===== config.mk =====
export PLATFORM = asap7
export DESIGN_NAME = i2c_slave_ctrl_flat
export DESIGN_NICKNAME = d
export VERILOG_FILES = /design/src/rtl/i2c_slave_ctrl_if.sv /design/src/rtl/i2c_slave_ctrl.sv /design/src/flat_wrapper.sv
export SDC_FILE = /design/constraint.sdc
export NUM_CORES = 1
export LEC_CHECK = 0
export ABC_CLOCK_PERIOD_IN_PS = 690
export BUFFER_PORTS_ARGS = -buffer_cell BUFx2_ASAP7_75t_R
export CORE_MARGIN = 3
export CORE_UTILIZATION = 45
export CORNER = TC
export CTS_CLUSTER_SIZE = 20
export DETAILED_ROUTE_END_ITERATION = 7
export GPL_ROUTABILITY_DRIVEN = 0
export PLACE_DENSITY = 0.71
export RECOVER_POWER = 50
export REMOVE_ABC_BUFFERS = 1
export SLEW_MARGIN = 20
export SYNTH_ARGS = -nofsm -noshare
export SYNTH_HDL_FRONTEND = slang
export SYNTH_SLANG_ARGS = --single-unit

===== constraint.sdc =====
# times in ps, capacitances in fF
create_clock -name clk -period 690 [get_ports clk]
set_input_delay 138 -clock clk [delete_from_list [all_inputs] [get_ports clk]]
set_output_delay 138 -clock clk [all_outputs]
set_load 5 [all_outputs]

===== src/rtl/i2c_slave_ctrl_if.sv =====
// Bus-side bundle for the I2C slave byte sequencer: raw lines, detector
// events, register-side byte handshakes and status.
interface i2c_slave_ctrl_if;
  logic       scl;
  logic       sda;
  logic       start;
  logic       stop;
  logic [7:0] tx_data;
  logic       det_enable;
  logic       sda_oe;
  logic [7:0] rx_data;
  logic       rx_valid;
  logic       tx_req;
  logic       addr_match;
  logic       busy;

  modport master (
    output scl, sda, start, stop, tx_data,
    input  det_enable, sda_oe, rx_data, rx_valid, tx_req, addr_match, busy
  );

  modport slave (
    input  scl, sda, start, stop, tx_data,
    output det_enable, sda_oe, rx_data, rx_valid, tx_req, addr_match, busy
  );
endinterface


===== src/rtl/i2c_slave_ctrl.sv =====
// I2C slave byte sequencer: tracks address/data/ACK phases from synchronised
// SCL/SDA, drives the SDA pull-down and handshakes bytes with the register side.
module i2c_slave_ctrl #(
  parameter logic [6:0]  SLAVE_ADDR  = 7'h42,
  parameter int unsigned SYNC_STAGES = 2
) (
  input logic             clk,
  input logic             rst,
  i2c_slave_ctrl_if.slave bus
);

  typedef enum logic [2:0] {
    S_IDLE, S_ADDR, S_ADDR_ACK, S_RX, S_RX_ACK, S_TX, S_TX_ACK, S_WAIT_STOP
  } state_e;

  state_e                 state_q, state_d;
  logic [SYNC_STAGES-1:0] scl_sync_q, scl_sync_d;
  logic [SYNC_STAGES-1:0] sda_sync_q, sda_sync_d;
  logic                   scl_dly_q, scl_dly_d;
  logic [6:0]             shift_q, shift_d;
  logic [2:0]             bit_cnt_q, bit_cnt_d;
  logic [7:0]             rx_data_q, rx_data_d;
  logic                   rw_q, rw_d;
  logic                   pend_q, pend_d;
  logic                   sda_oe_q, sda_oe_d;
  logic                   rx_valid_q, rx_valid_d;
  logic                   tx_req_q, tx_req_d;
  logic                   addr_match_q, addr_match_d;

  logic       scl_s, sda_s, scl_rise, scl_fall, sda_oe;
  logic [7:0] shift_in;

  always_comb begin
    scl_sync_d = {scl_sync_q[SYNC_STAGES-2:0], bus.scl};
    sda_sync_d = {sda_sync_q[SYNC_STAGES-2:0], bus.sda};
    scl_s      = scl_sync_q[SYNC_STAGES-1];
    sda_s      = sda_sync_q[SYNC_STAGES-1];
    scl_dly_d  = scl_s;
    scl_rise   = scl_s & ~scl_dly_q;
    scl_fall   = ~scl_s & scl_dly_q;
    shift_in   = {shift_q, sda_s};
  end

  // pend_q: in TX the 8th bit has been clocked; in TX_ACK the master ACKed.
  always_comb begin
    // NOTE: every signal gets its hold value first, so no path leaves one unassigned (no latches).
    state_d      = state_q;
    shift_d      = shift_q;
    bit_cnt_d    = bit_cnt_q;
    rx_data_d    = rx_data_q;
    rw_d         = rw_q;
    pend_d       = pend_q;
    sda_oe_d     = sda_oe_q;
    addr_match_d = addr_match_q;
    rx_valid_d   = 1'b0;
    tx_req_d     = 1'b0;

    unique case (state_q)
      S_ADDR: if (scl_rise) begin
        shift_d   = shift_in[6:0];
        bit_cnt_d = bit_cnt_q + 3'd1;
        if (bit_cnt_q == 3'd7) begin
          if (shift_in[7:1] == SLAVE_ADDR) begin
            rw_d    = shift_in[0];
            state_d = S_ADDR_ACK;
          end else begin
            state_d = S_WAIT_STOP;
          end
        end
      end
      // sda_oe_q itself tells the first ACK-bit fall (assert) from the second (exit).
      S_ADDR_ACK: if (scl_fall) begin
        if (!sda_oe_q) begin
          sda_oe_d     = 1'b1;
          addr_match_d = 1'b1;
        end else if (rw_q) begin
          tx_req_d = 1'b1;
          state_d  = S_TX;
        end else begin
          sda_oe_d = 1'b0;
          state_d  = S_RX;
        end
      end
      S_RX: if (scl_rise) begin
        shift_d   = shift_in[6:0];
        bit_cnt_d = bit_cnt_q + 3'd1;
        if (bit_cnt_q == 3'd7) begin
          rx_data_d  = shift_in;
          rx_valid_d = 1'b1;
          state_d    = S_RX_ACK;
        end
      end
      S_RX_ACK: if (scl_fall) begin
        sda_oe_d = ~sda_oe_q;
        if (sda_oe_q) state_d = S_RX;
      end
      S_TX: begin
        if (tx_req_q) begin
          shift_d  = bus.tx_data[6:0];
          sda_oe_d = ~bus.tx_data[7];
        end else if (scl_rise) begin
          bit_cnt_d = bit_cnt_q + 3'd1;
          if (bit_cnt_q == 3'd7) pend_d = 1'b1;
        end else if (scl_fall) begin
          if (pend_q) begin
            pend_d   = 1'b0;
            sda_oe_d = 1'b0;
            state_d  = S_TX_ACK;
          end else begin
            shift_d  = {shift_q[5:0], 1'b0};
            sda_oe_d = ~shift_q[6];
          end
        end
      end
      S_TX_ACK: begin
        if (scl_rise) begin
          if (sda_s) begin
            sda_oe_d = 1'b0;
            state_d  = S_WAIT_STOP;
          end else begin
            pend_d = 1'b1;
          end
        end else if (scl_fall && pend_q) begin
          pend_d   = 1'b0;
          tx_req_d = 1'b1;
          state_d  = S_TX;
        end
      end
      default: ;
    endcase

    // start is applied last so it overrides a coincident stop.
    if (bus.stop) begin
      state_d      = S_IDLE;
      sda_oe_d     = 1'b0;
      addr_match_d = 1'b0;
      pend_d       = 1'b0;
      tx_req_d     = 1'b0;
      rx_valid_d   = 1'b0;
    end
    if (bus.start) begin
      state_d      = S_ADDR;
      bit_cnt_d    = 3'd0;
      sda_oe_d     = 1'b0;
      addr_match_d = 1'b0;
      pend_d       = 1'b0;
      tx_req_d     = 1'b0;
      rx_valid_d   = 1'b0;
    end
  end

  always_ff @(posedge clk or posedge rst) begin
    if (rst) begin
      state_q      <= S_IDLE;
      // Sync stages reset to the idle-high bus level so no phantom edge follows reset.
      scl_sync_q   <= '1;
      sda_sync_q   <= '1;
      scl_dly_q    <= 1'b1;
      shift_q      <= '0;
      bit_cnt_q    <= '0;
      rx_data_q    <= '0;
      rw_q         <= 1'b0;
      pend_q       <= 1'b0;
      sda_oe_q     <= 1'b0;
      rx_valid_q   <= 1'b0;
      tx_req_q     <= 1'b0;
      addr_match_q <= 1'b0;
    end else begin
      // NOTE: non-blocking updates so every flop samples pre-edge values.
      state_q      <= state_d;
      scl_sync_q   <= scl_sync_d;
      sda_sync_q   <= sda_sync_d;
      scl_dly_q    <= scl_dly_d;
      shift_q      <= shift_d;
      bit_cnt_q    <= bit_cnt_d;
      rx_data_q    <= rx_data_d;
      rw_q         <= rw_d;
      pend_q       <= pend_d;
      sda_oe_q     <= sda_oe_d;
      rx_valid_q   <= rx_valid_d;
      tx_req_q     <= tx_req_d;
      addr_match_q <= addr_match_d;
    end
  end

  // In the tx_req cycle the first data bit comes straight from tx_data, which
  // is latched into shift_q at the end of that same cycle.
  assign sda_oe         = tx_req_q ? ~bus.tx_data[7] : sda_oe_q;
  assign bus.sda_oe     = sda_oe;
  assign bus.det_enable = ~rst & ~sda_oe;
  assign bus.rx_data    = rx_data_q;
  assign bus.rx_valid   = rx_valid_q;
  assign bus.tx_req     = tx_req_q;
  assign bus.addr_match = addr_match_q;
  assign bus.busy       = (state_q != S_IDLE);

endmodule


===== src/flat_wrapper.sv =====
// flat-port wrapper written by rule: the top's interface ports become plain ports
module i2c_slave_ctrl_flat 
#(
  parameter logic [6:0]  SLAVE_ADDR  = 7'h42,
  parameter int unsigned SYNC_STAGES = 2
)
  (clk, rst, bus_scl, bus_sda, bus_start, bus_stop, bus_tx_data, bus_det_enable, bus_sda_oe, bus_rx_data, bus_rx_valid, bus_tx_req, bus_addr_match, bus_busy);
  i2c_slave_ctrl_if bus_i ();
  input logic clk;
  input logic rst;
  input wire logic [$bits(bus_i.scl)-1:0] bus_scl;
  input wire logic [$bits(bus_i.sda)-1:0] bus_sda;
  input wire logic [$bits(bus_i.start)-1:0] bus_start;
  input wire logic [$bits(bus_i.stop)-1:0] bus_stop;
  input wire logic [$bits(bus_i.tx_data)-1:0] bus_tx_data;
  output wire logic [$bits(bus_i.det_enable)-1:0] bus_det_enable;
  output wire logic [$bits(bus_i.sda_oe)-1:0] bus_sda_oe;
  output wire logic [$bits(bus_i.rx_data)-1:0] bus_rx_data;
  output wire logic [$bits(bus_i.rx_valid)-1:0] bus_rx_valid;
  output wire logic [$bits(bus_i.tx_req)-1:0] bus_tx_req;
  output wire logic [$bits(bus_i.addr_match)-1:0] bus_addr_match;
  output wire logic [$bits(bus_i.busy)-1:0] bus_busy;
  assign bus_i.scl = bus_scl;
  assign bus_i.sda = bus_sda;
  assign bus_i.start = bus_start;
  assign bus_i.stop = bus_stop;
  assign bus_i.tx_data = bus_tx_data;
  assign bus_det_enable = bus_i.det_enable;
  assign bus_sda_oe = bus_i.sda_oe;
  assign bus_rx_data = bus_i.rx_data;
  assign bus_rx_valid = bus_i.rx_valid;
  assign bus_tx_req = bus_i.tx_req;
  assign bus_addr_match = bus_i.addr_match;
  assign bus_busy = bus_i.busy;
  i2c_slave_ctrl #(.SLAVE_ADDR(SLAVE_ADDR), .SYNC_STAGES(SYNC_STAGES)) u_core (.clk(clk), .rst(rst), .bus(bus_i));
endmodule

==> run summary, run 1 <==
Status = completed
CTS sink count = 32
Crit path buffers/inverters = 2
CTS tree = built
Critical path arrival = 270 ps
Total wire length = 588 microns
TritonCTS buffer count = 5
Number of setup buffers added after CTS = 0
DRT iter0 DRCs = 65
CTS H-Tree Depth = 2
Cells along the critical path = AND3x1 -> INVx1 -> BUFx2
Leakage power = 25.3 nW
DP Worst Slack = 288 ps
Syn Area/Cell = 0.137 sq um
Total track usage = 3.68%
Ports = 28
Final net count = 282
Fin area = 33.8 sq um
Power density over cell area = 3090 nW/um^2
Core area = 60.0 sq um
Max VDD drop = 945 uV
Hold slack final = 41.0 ps
YS warnings = 1
Fmax achieved = 2450 MHz
Largest net degree at the start of global routing = 33
Number of buffers added on ports = 27
Slew Limit Fails = 0
Worst Tran Pin Value = 179 ps
Clk buf depth = 2
Critical Path Start Type = flop
Final period utilization = 59.1%
Worst path top cell family by delay = flip-flops
Max-Cap Viols = 0
DR WL/cell = 1.81 microns
Setup ws final = 282 ps
Slew headroom = 43.9%
Area post-placement = 33.0 sq um
Vias per cell = 6.45
Post-route ant nets = 0
Critical Path End Type = output pin
Die Span Y = 14.0 microns
Syn Std Cell Area = 28.8 sq um
Share of post-route cells with drive strength above 1 = 32.3%
Clock-pin slew on the worst setup and hold paths = 30 ps
Ys async rst share = 100%
Post-detail-place hpwl = 455 microns
Setup TNS = 0 ps
Total number of vias = 2,096
Remaining global-route overflow = 0
Final hold vios = 0
DRT Pass-1 Iters = 3
# rows = 28
Starting density of the core = 47.9%
Commonest cells after routing, fill and taps aside = BUFx2 (33), DFFASRHQNx1 (32), TIEHIx1 (32)
RSZ-0062 raised after global routing = no
Vias in the first global route = 1,888
Total power = 0.104 mW
Synth Register Bits = 32
Layout fillers = 369
Antenna cells = 0
Die width = 14.0 microns
Post-synthesis cell type count = 34
Hold buffers post-CTS = 0
Synth Instances = 210
Root Buffer Master = BUFx2
Area of the die = 196 sq um
CP peak stage delay = 136 ps
Worst skew pair latency = 52 ps
Crit Path Max Fanout = 17
Min Tclk post-route = 408 ps
Layout area overhead = 17.5%
Final setup violation count = 0
Sequential area share after synthesis = 42.2%
Post-Route Skew = 4.85 ps
Critical Path RT = 552 ps
Commonest non-fill, non-tap cell in the layout = BUFx2
Main synth FF type = DFFASRHQNx1
DRC = 0
Post-CTS Resized = 0
First-pass GRT wire length = 926 microns
Hold WC Path Type = flop to flop
Critical path class = flop to output pin
Slowest CP cell = DFFASRHQNx1
-- stage by stage --
stage	utilization (%)	std cells
after floorplan	-	233
after global placement	55.0	317
after detailed placement	55.0	317
after CTS	56.3	325
after global routing	56.3	325
final	56.3	325
-- layer usage --
layer | wire, microns | global-route usage, %
M3 | 271 | 6.70
M7 | 0 | 0
M4 | 50 | 1.49
M5 | 35 | 1.78
M2 | 231 | 8.08
M6 | 0 | 0
-- worst paths after layout --
check	cells after the start	endpoint	from	slack [ps]
hold / removal	1	u_core.sda_sync_q[1]	u_core.sda_sync_q[0]	41
min in group asynchronous	3	u_core.bus.rx_valid	rst	131
setup / recovery	3	bus_busy	u_core.state_q[2]	282
max in group asynchronous	3	u_core.scl_sync_q[1]	rst	477
setup reg to reg	6	u_core.state_q[1]	u_core.state_q[1]	283
hold reg to reg	1	u_core.sda_sync_q[1]	u_core.sda_sync_q[0]	41
-- layout make-up --
type	instances	area (sq um)	area share (%)
clock buffer	7	0.714	2.11
clock inverter	1	0.0729	0.216
inverter	30	1.44	4.27
multi-input combinational	139	14.3	42.5
sequential	32	12.1	35.9
tap	56	1.63	4.83
tie	32	1.40	4.14
timing repair buffer	28	2.04	6.04
-- synthesized netlist by cell type, types with 4 or more instances --
master	instances	area (sq um)
NAND2x1	23	2.01
AND2x2	13	1.14
OR3x1	5	0.437
AO21x1	13	1.14
BUFx2	7	0.510
OA211x2	10	1.17
NOR2x1	5	0.437
INVx1	26	1.14
AOI21x1	9	1.05
OA21x2	15	1.53
DFFASRHQNx1	32	12.1
OAI21x1	6	0.700
AND4x1	4	0.408
AND3x1	10	0.875
-- sequential cells by signal, indices dropped and copies added (netlist names) --
signal and flops:
u_core.bus.rx_data 8, u_core.shift_q 7, u_core.bit_cnt_q 3, u_core.state_q 3, u_core.scl_sync_q 2, u_core.sda_sync_q 2, u_core.bus.addr_match 1, u_core.bus.rx_valid 1
u_core.bus.tx_req 1, u_core.pend_q 1, u_core.rw_q 1, u_core.scl_dly_q 1, u_core.sda_oe_q 1
-- where the power goes --
group	switching, mW	internal (mW)	leakage [nW]
logic	0.0104	0.00808	19.3
registers	0.00633	0.0434	5.16
clock network	0.0186	0.0176	0.895
total	0.0353	0.0691	25.3
-- kinds of logic (layout without fill, tap and decap cells) --
family / after synthesis / in the layout / synth area share [%]
AND/OR/NAND/NOR: 72 / 72 / 23.3
other: 1 / 32 / 0.152
XOR/XNOR: 2 / 2 / 1.12
adder cells (fa/ha/maj): 1 / 1 / 0.456
flip-flops: 32 / 32 / 42.2
buffers and inverters: 38 / 66 / 7.76
AO/OA/AOI/OAI: 64 / 64 / 25.1
No activity file was read; power rests on OpenSTA's default activity.
==> run 2: changes to the inputs <==
--- a/config.mk
+++ b/config.mk
@@ -5,7 +5,7 @@
 export SDC_FILE = /design/constraint.sdc
 export NUM_CORES = 1
 export LEC_CHECK = 0
-export ABC_CLOCK_PERIOD_IN_PS = 690
+export ABC_CLOCK_PERIOD_IN_PS = 333
 export BUFFER_PORTS_ARGS = -buffer_cell BUFx2_ASAP7_75t_R
 export CORE_MARGIN = 3
 export CORE_UTILIZATION = 45
@@ -13,7 +13,7 @@
 export CTS_CLUSTER_SIZE = 20
 export DETAILED_ROUTE_END_ITERATION = 7
 export GPL_ROUTABILITY_DRIVEN = 0
-export PLACE_DENSITY = 0.71
+export PLACE_DENSITY = 0.74
 export RECOVER_POWER = 50
 export REMOVE_ABC_BUFFERS = 1
 export SLEW_MARGIN = 20
==> constraint.sdc (replaced) <==
# times in ps, capacitances in fF
create_clock -name clk -period 333 [get_ports clk]
set_input_delay 66.6 -clock clk [delete_from_list [all_inputs] [get_ports clk]]
set_output_delay 66.6 -clock clk [all_outputs]
set_load 5 [all_outputs]
==> run 2 against run 1 <==
Compared with the run above:
- die area unchanged
- non-clock buffer count up 8
- global-route usage about the same
- power up 110%
- first-iteration DRC count up 65%
- core utilization up 1.1 points
- final cell count up 2.5%
- clock power up 110%
- critical path type unchanged
==> run summary, run 2 (same netlist as run 1, synthesis figures left out) <==
Status = completed
Power density over cell area = 6340 nW/um^2 (+110%)
Hold buffers post-CTS = 0 (unchanged)
Worst Tran Pin Value = 141 ps (-38.2 ps)
Post-CTS Resized = 0 (unchanged)
M3 GRT Util = 6.70% (unchanged)
Total power = 0.218 mW (+110%)
Ports = 28 (unchanged)
Commonest non-fill, non-tap cell in the layout = BUFx2
Critical Path Start Type = flop
Max-Cap Viols = 0 (unchanged)
Inst Count DP = 325 (+2.5%)
Slowest CP cell = DFFASRHQNx1
DR WL/cell = 1.80 microns (-0.58%)
DRT Pass-1 Iters = 4 (+1)
Total wire length = 599 microns (+1.9%)
Area of the die = 196 sq um (unchanged)
P_sw = 0.0740 mW (+110%)
Slew Limit Fails = 0 (unchanged)
Antenna cells = 0 (unchanged)
CTS H-Tree Depth = 2 (unchanged)
M3 WL = 276 microns (+1.8%)
Total track usage = 3.71% (+0.029 points)
DRT iter0 DRCs = 107 (+65%)
CTS tree = built
Post-route ant nets = 0 (unchanged)
Final Non-Filler Cells = 333 (+2.5%)
Crit path buffers/inverters = 3 (+1)
Clock power frac = 34.7% (about the same)
TritonCTS buffer count = 5 (unchanged)
RSZ-0062 raised after global routing = no
Starting density of the core = 47.9% (unchanged)
Min Tclk post-route = 314 ps
Final Util = 57.4% (+1.1 points)
M4 wire len = 53 microns (+6.0%)
DRC = 0 (unchanged)
# rows = 28 (unchanged)
Post-detail-place hpwl = 472 microns (+3.7%)
Critical Path End Type = output pin
M4 usage = 1.07% (-0.42 points)
Setup TNS = 0 ps (unchanged)
Fmax achieved = 3180 MHz
Final net count = 290 (+2.8%)
Layout fillers = 346 (-6.2%)
Commonest cells after routing, fill and taps aside = BUFx2 (34), DFFASRHQNx1 (32), TIEHIx1 (32)
Remaining global-route overflow = 0 (unchanged)
Final setup violation count = 0 (unchanged)
Root Buffer Master = BUFx2
CP peak stage delay = 85 ps (-51 ps)
Critical path class = flop to output pin
Max VDD drop = 2390 uV (+150%)
Internal = 0.144 mW (+110%)
Post-Route Skew = 4.78 ps (-0.0651 ps)
Combinational fraction of design power = 18.8% (+1.1 points)
Clock-pin slew on the worst setup and hold paths = 30 ps (about the same)
Worst Hold Launch = bus_scl
CTS sink count = 32 (unchanged)
Die width = 14.0 microns (unchanged)
Sw Ratio = 33.9% (+0.074 points)
Vias in the first global route = 1,926 (+2.0%)
Hold WC Path Type = input pin to flop
Worst skew pair latency = 52 ps (about the same)
Clk buf depth = 2 (unchanged)
Final period utilization = 94.4%
M2 Usage GRT = 8.44% (+0.36 points)
Worst path top cell family by delay = flip-flops
Flop pwr share = 46.5% (-1.2 points)
Number of buffers added on ports = 27 (unchanged)
Die Span Y = 14.0 microns (unchanged)
Number of setup buffers added after CTS = 0 (unchanged)
Max FFs per register = 8 (unchanged)
Reg2Reg Launch Point = u_core.state_q[2]
Crit Path Max Fanout = 16 (-1)
Slew headroom = 55.9% (+12 points)
GR peak layer = M2
Area of the multi-input gates = 14.3 sq um (unchanged)
Layout area overhead = 19.9%
Cells along the critical path = BUFx3 -> AND3x1 -> INVx1 -> BUFx2
Core area = 60.0 sq um (unchanged)
Critical path arrival = 248 ps (-22 ps)
Share of post-route cells with drive strength above 1 = 34.3% (+2.0 points)
Critical Path RT = 266 ps (-286 ps)
First-pass GRT wire length = 943 microns (+1.8%)
Register Area = 12.1 sq um (unchanged)
Total number of vias = 2,138 (+2.0%)
Largest net degree at the start of global routing = 17 (-48%)
Leakage power = 26.5 nW (+4.7%)
WL M2 = 232 microns (+0.43%)
CP startpoint = u_core.state_q[2]
Final hold vios = 0 (unchanged)
Vias per cell = 6.42 (-0.45%)
==> run 2: cell count changes in the layout (fill, tap and decap cells not counted) <==
| cell | delta |
|---|---|
| BUFx3 | +7 |
| BUFx2 | +1 |
==> run 2: final timing paths <==
| check | end | slack (ps) | cells past startpoint |
|---|---|---|---|
| worst max-delay path | bus_busy | 19 | 4 |
| worst min-delay path | u_core.scl_sync_q[0] | 12 | 1 |
| worst max register to register | u_core.state_q[1] | 28 | 6 |
| worst min register to register | u_core.sda_sync_q[1] | 46 | 1 |
| max in group asynchronous | u_core.pend_q | 194 | 3 |
| min in group asynchronous | u_core.bus.rx_valid | 44 | 2 |
==> run 2: per-layer routing <==
metal / part of all wire [%] / vias up
M1: - / 823
M2: 39 / 1179
M3: 46 / 114
M4: 8.8 / 22
M5: 6.0 / 0
M6: 0 / 0
M7: 0 / -
==> run 2: final cells by class <==
| class | instances | share of cell area [%] |
|---|---|---|
| Multi-Input combinational cell | 139 | 41.6 |
| Sequential cell | 32 | 35.2 |
| Timing Repair Buffer | 36 | 7.91 |
| Tap cell | 56 | 4.74 |
| Inverter | 30 | 4.19 |
| Tie cell | 32 | 4.06 |
| Clock buffer | 7 | 2.07 |
| Clock inverter | 1 | 0.212 |
==> run 2: power groups by stage <==
| stage | registers, mW | clock network, mW | logic, mW |
|---|---|---|---|
| after floorplan | 0.104 | 0 | 0.0306 |
| after global placement | 0.104 | 0 | 0.0409 |
| after detailed placement | 0.104 | 0 | 0.0411 |
| after CTS | 0.102 | 0.0763 | 0.0412 |
| after global routing | 0.102 | 0.0798 | 0.0434 |
| final | 0.102 | 0.0758 | 0.0410 |
==> run 2: stage by stage <==
stage | hold WS, ps | instance area [sq um] | setup WS [ps]
2_1_floorplan | 46.6 | 29.3 | -41.8
3_3_place_gp | 46.7 | 33.7 | 19.2
3_5_place_dp | 47.3 | 33.7 | 14.1
4_1_cts | 10.1 | 34.5 | 16.3
5_1_grt | 7.05 | 34.5 | 7.25
6_report | 12.4 | 34.5 | 18.5
==> run 3: changes to the inputs <==
--- a/config.mk
+++ b/config.mk
@@ -14,7 +14,7 @@
 export DETAILED_ROUTE_END_ITERATION = 7
 export GPL_ROUTABILITY_DRIVEN = 0
 export PLACE_DENSITY = 0.74
-export RECOVER_POWER = 50
+export RECOVER_POWER = 25
 export REMOVE_ABC_BUFFERS = 1
 export SLEW_MARGIN = 20
 export SYNTH_ARGS = -nofsm -noshare
==> run 3 against run 2 <==
Compared with the run above:
- clock power is essentially flat
- critical path type unchanged
- sequential share of layout area is essentially flat
- worst setup slack is the same
- final cell count is the same
==> run summary, run 3 (same netlist as run 1, synthesis figures left out) <==
Setup ws final = 18.5 ps (unchanged)
Hold slack final = 12.4 ps (unchanged)
Critical path class = flop to output pin
CTS tree = built
Layout area overhead = 19.9% (about the same)
Die Span Y = 14.0 microns (unchanged)
Ports = 28 (unchanged)
DRT Pass-1 Iters = 4 (unchanged)
Sw Ratio = 33.9% (about the same)
Fmax achieved = 3180 MHz (unchanged)
CP Capture Point = bus_busy
Final Util = 57.5% (about the same)
Power density over cell area = 6340 nW/um^2 (about the same)
Min Tclk post-route = 314 ps (unchanged)
Total number of vias = 2,138 (unchanged)
Critical path arrival = 248 ps (about the same)
Setup TNS = 0 ps (unchanged)
Post-CTS Resized = 0 (unchanged)
Root Buffer Master = BUFx2
Clock power frac = 34.7% (about the same)
Max-Cap Viols = 0 (unchanged)
Post-route ant nets = 0 (unchanged)
Hold buffers post-CTS = 0 (unchanged)
Combinational fraction of design power = 18.8% (about the same)
Inst Count DP = 325 (unchanged)
Post-detail-place hpwl = 472 microns (unchanged)
CP peak stage delay = 85 ps (about the same)
R2r setup slk = 28 ps (about the same)
DRT iter0 DRCs = 110 (+2.8%)
Die width = 14.0 microns (unchanged)
Critical Path RT = 266 ps (about the same)
Clk buf depth = 2 (unchanged)
Final Non-Filler Cells = 333 (unchanged)
Commonest non-fill, non-tap cell in the layout = BUFx2
Critical Path Start Type = flop
Number of buffers added on ports = 27 (unchanged)
Leakage power = 26.6 nW (+0.13%)
Number of setup buffers added after CTS = 0 (unchanged)
Max VDD drop = 2390 uV (about the same)
Commonest cells after routing, fill and taps aside = BUFx2 (33), DFFASRHQNx1 (32), TIEHIx1 (32)
Slew Limit Fails = 0 (unchanged)
Total wire length = 599 microns (unchanged)
Critical Path End Type = output pin
CTS sink count = 32 (unchanged)
Worst reg-to-reg path cell count = 6 (unchanged)
DRC = 0 (unchanged)
Worst R2R End = u_core.state_q[1]
Largest net degree at the start of global routing = 17 (unchanged)
Hold WC Path Type = input pin to flop
Final hold vios = 0 (unchanged)
Reg2Reg Launch Point = u_core.state_q[2]
Layout fillers = 345 (-0.29%)
Post-Route Skew = 4.78 ps (+0.00100 ps)
CP startpoint = u_core.state_q[2]
First-pass GRT wire length = 943 microns (unchanged)
DP Worst Slack = 14.1 ps (unchanged)
TritonCTS buffer count = 5 (unchanged)
Final setup violation count = 0 (unchanged)
Cells along the critical path = BUFx3 -> AND3x1 -> INVx1 -> BUFx2
DR WL/cell = 1.80 microns (unchanged)
Fin area = 34.5 sq um (about the same)
Antenna cells = 0 (unchanged)
Total track usage = 3.71% (unchanged)
Final net count = 290 (unchanged)
# rows = 28 (unchanged)
Worst skew pair latency = 52 ps (about the same)
P_sw = 0.0740 mW (about the same)
Crit Path Max Fanout = 16 (unchanged)
Final period utilization = 94.4% (unchanged)
Share of post-route cells with drive strength above 1 = 34.3% (unchanged)
CTS H-Tree Depth = 2 (unchanged)
Flop pwr share = 46.5% (about the same)
RSZ-0062 raised after global routing = no
Status = completed
Vias in the first global route = 1,926 (unchanged)
Vias per cell = 6.42 (unchanged)
Clock-pin slew on the worst setup and hold paths = 30 ps (about the same)
Total power = 0.219 mW (about the same)
Area of the die = 196 sq um (unchanged)
Starting density of the core = 47.9% (unchanged)
Internal = 0.144 mW (about the same)
Slew headroom = 55.6% (-0.28 points)
Area post-placement = 33.7 sq um (unchanged)
Worst Tran Pin Value = 142 ps (+0.887 ps)
Max FFs per register = 8 (unchanged)
Core area = 60.0 sq um (unchanged)
Slowest CP cell = DFFASRHQNx1
Remaining global-route overflow = 0 (unchanged)
==> run 3: changes by cell type in the layout (fill, tap and decap cells not counted) <==
cell	before	now
BUFx3	7	8
BUFx2	34	33
==> run 3: final cells by class <==
type	count	area [sq um]	area share, %
sequential	32	12.1	35.2
timing repair buffer	36	2.74	7.95
clock inverter	1	0.0729	0.211
clock buffer	7	0.714	2.07
inverter	30	1.44	4.19
multi-input combinational	139	14.3	41.6
tie	32	1.40	4.06
tap	56	1.63	4.74
==> run 3: worst min path at each step <==
stage	from	endpoint	slack, ps	cells past startpoint
final	bus_scl	u_core.scl_sync_q[0]	12	1
after global routing	bus_scl	u_core.scl_sync_q[0]	7	1
after CTS	bus_scl	u_core.scl_sync_q[0]	10	1
after detailed placement	u_core.scl_sync_q[0]	u_core.scl_sync_q[1]	47	1
after global placement	u_core.sda_sync_q[0]	u_core.sda_sync_q[1]	47	1
after floorplan	u_core.scl_sync_q[0]	u_core.scl_sync_q[1]	47	1
==> run 3: worst max-delay path: cells and delay by family (launching register included) <==
kind,cells,cell delay [ps]
flops,1,85
buf+inv,3,80
simple gates,1,31
==> run 3: power by group through the flow <==
stage	combinational (mW)	clock, mW	sequential, mW
6_report	0.0411	0.0758	0.102
5_1_grt	0.0435	0.0798	0.102
4_1_cts	0.0412	0.0763	0.102
3_5_place_dp	0.0411	0	0.104
3_3_place_gp	0.0409	0	0.104
2_1_floorplan	0.0306	0	0.104
==> run 3: layer usage <==
metal | GRT usage (%) | wire length (microns) | vias up
M7 | 0 | 0 | -
M1 | - | - | 823
M4 | 1.07 | 53 | 22
M2 | 8.44 | 232 | 1179
M6 | 0 | 0 | 0
M5 | 1.96 | 36 | 0
M3 | 6.70 | 276 | 114
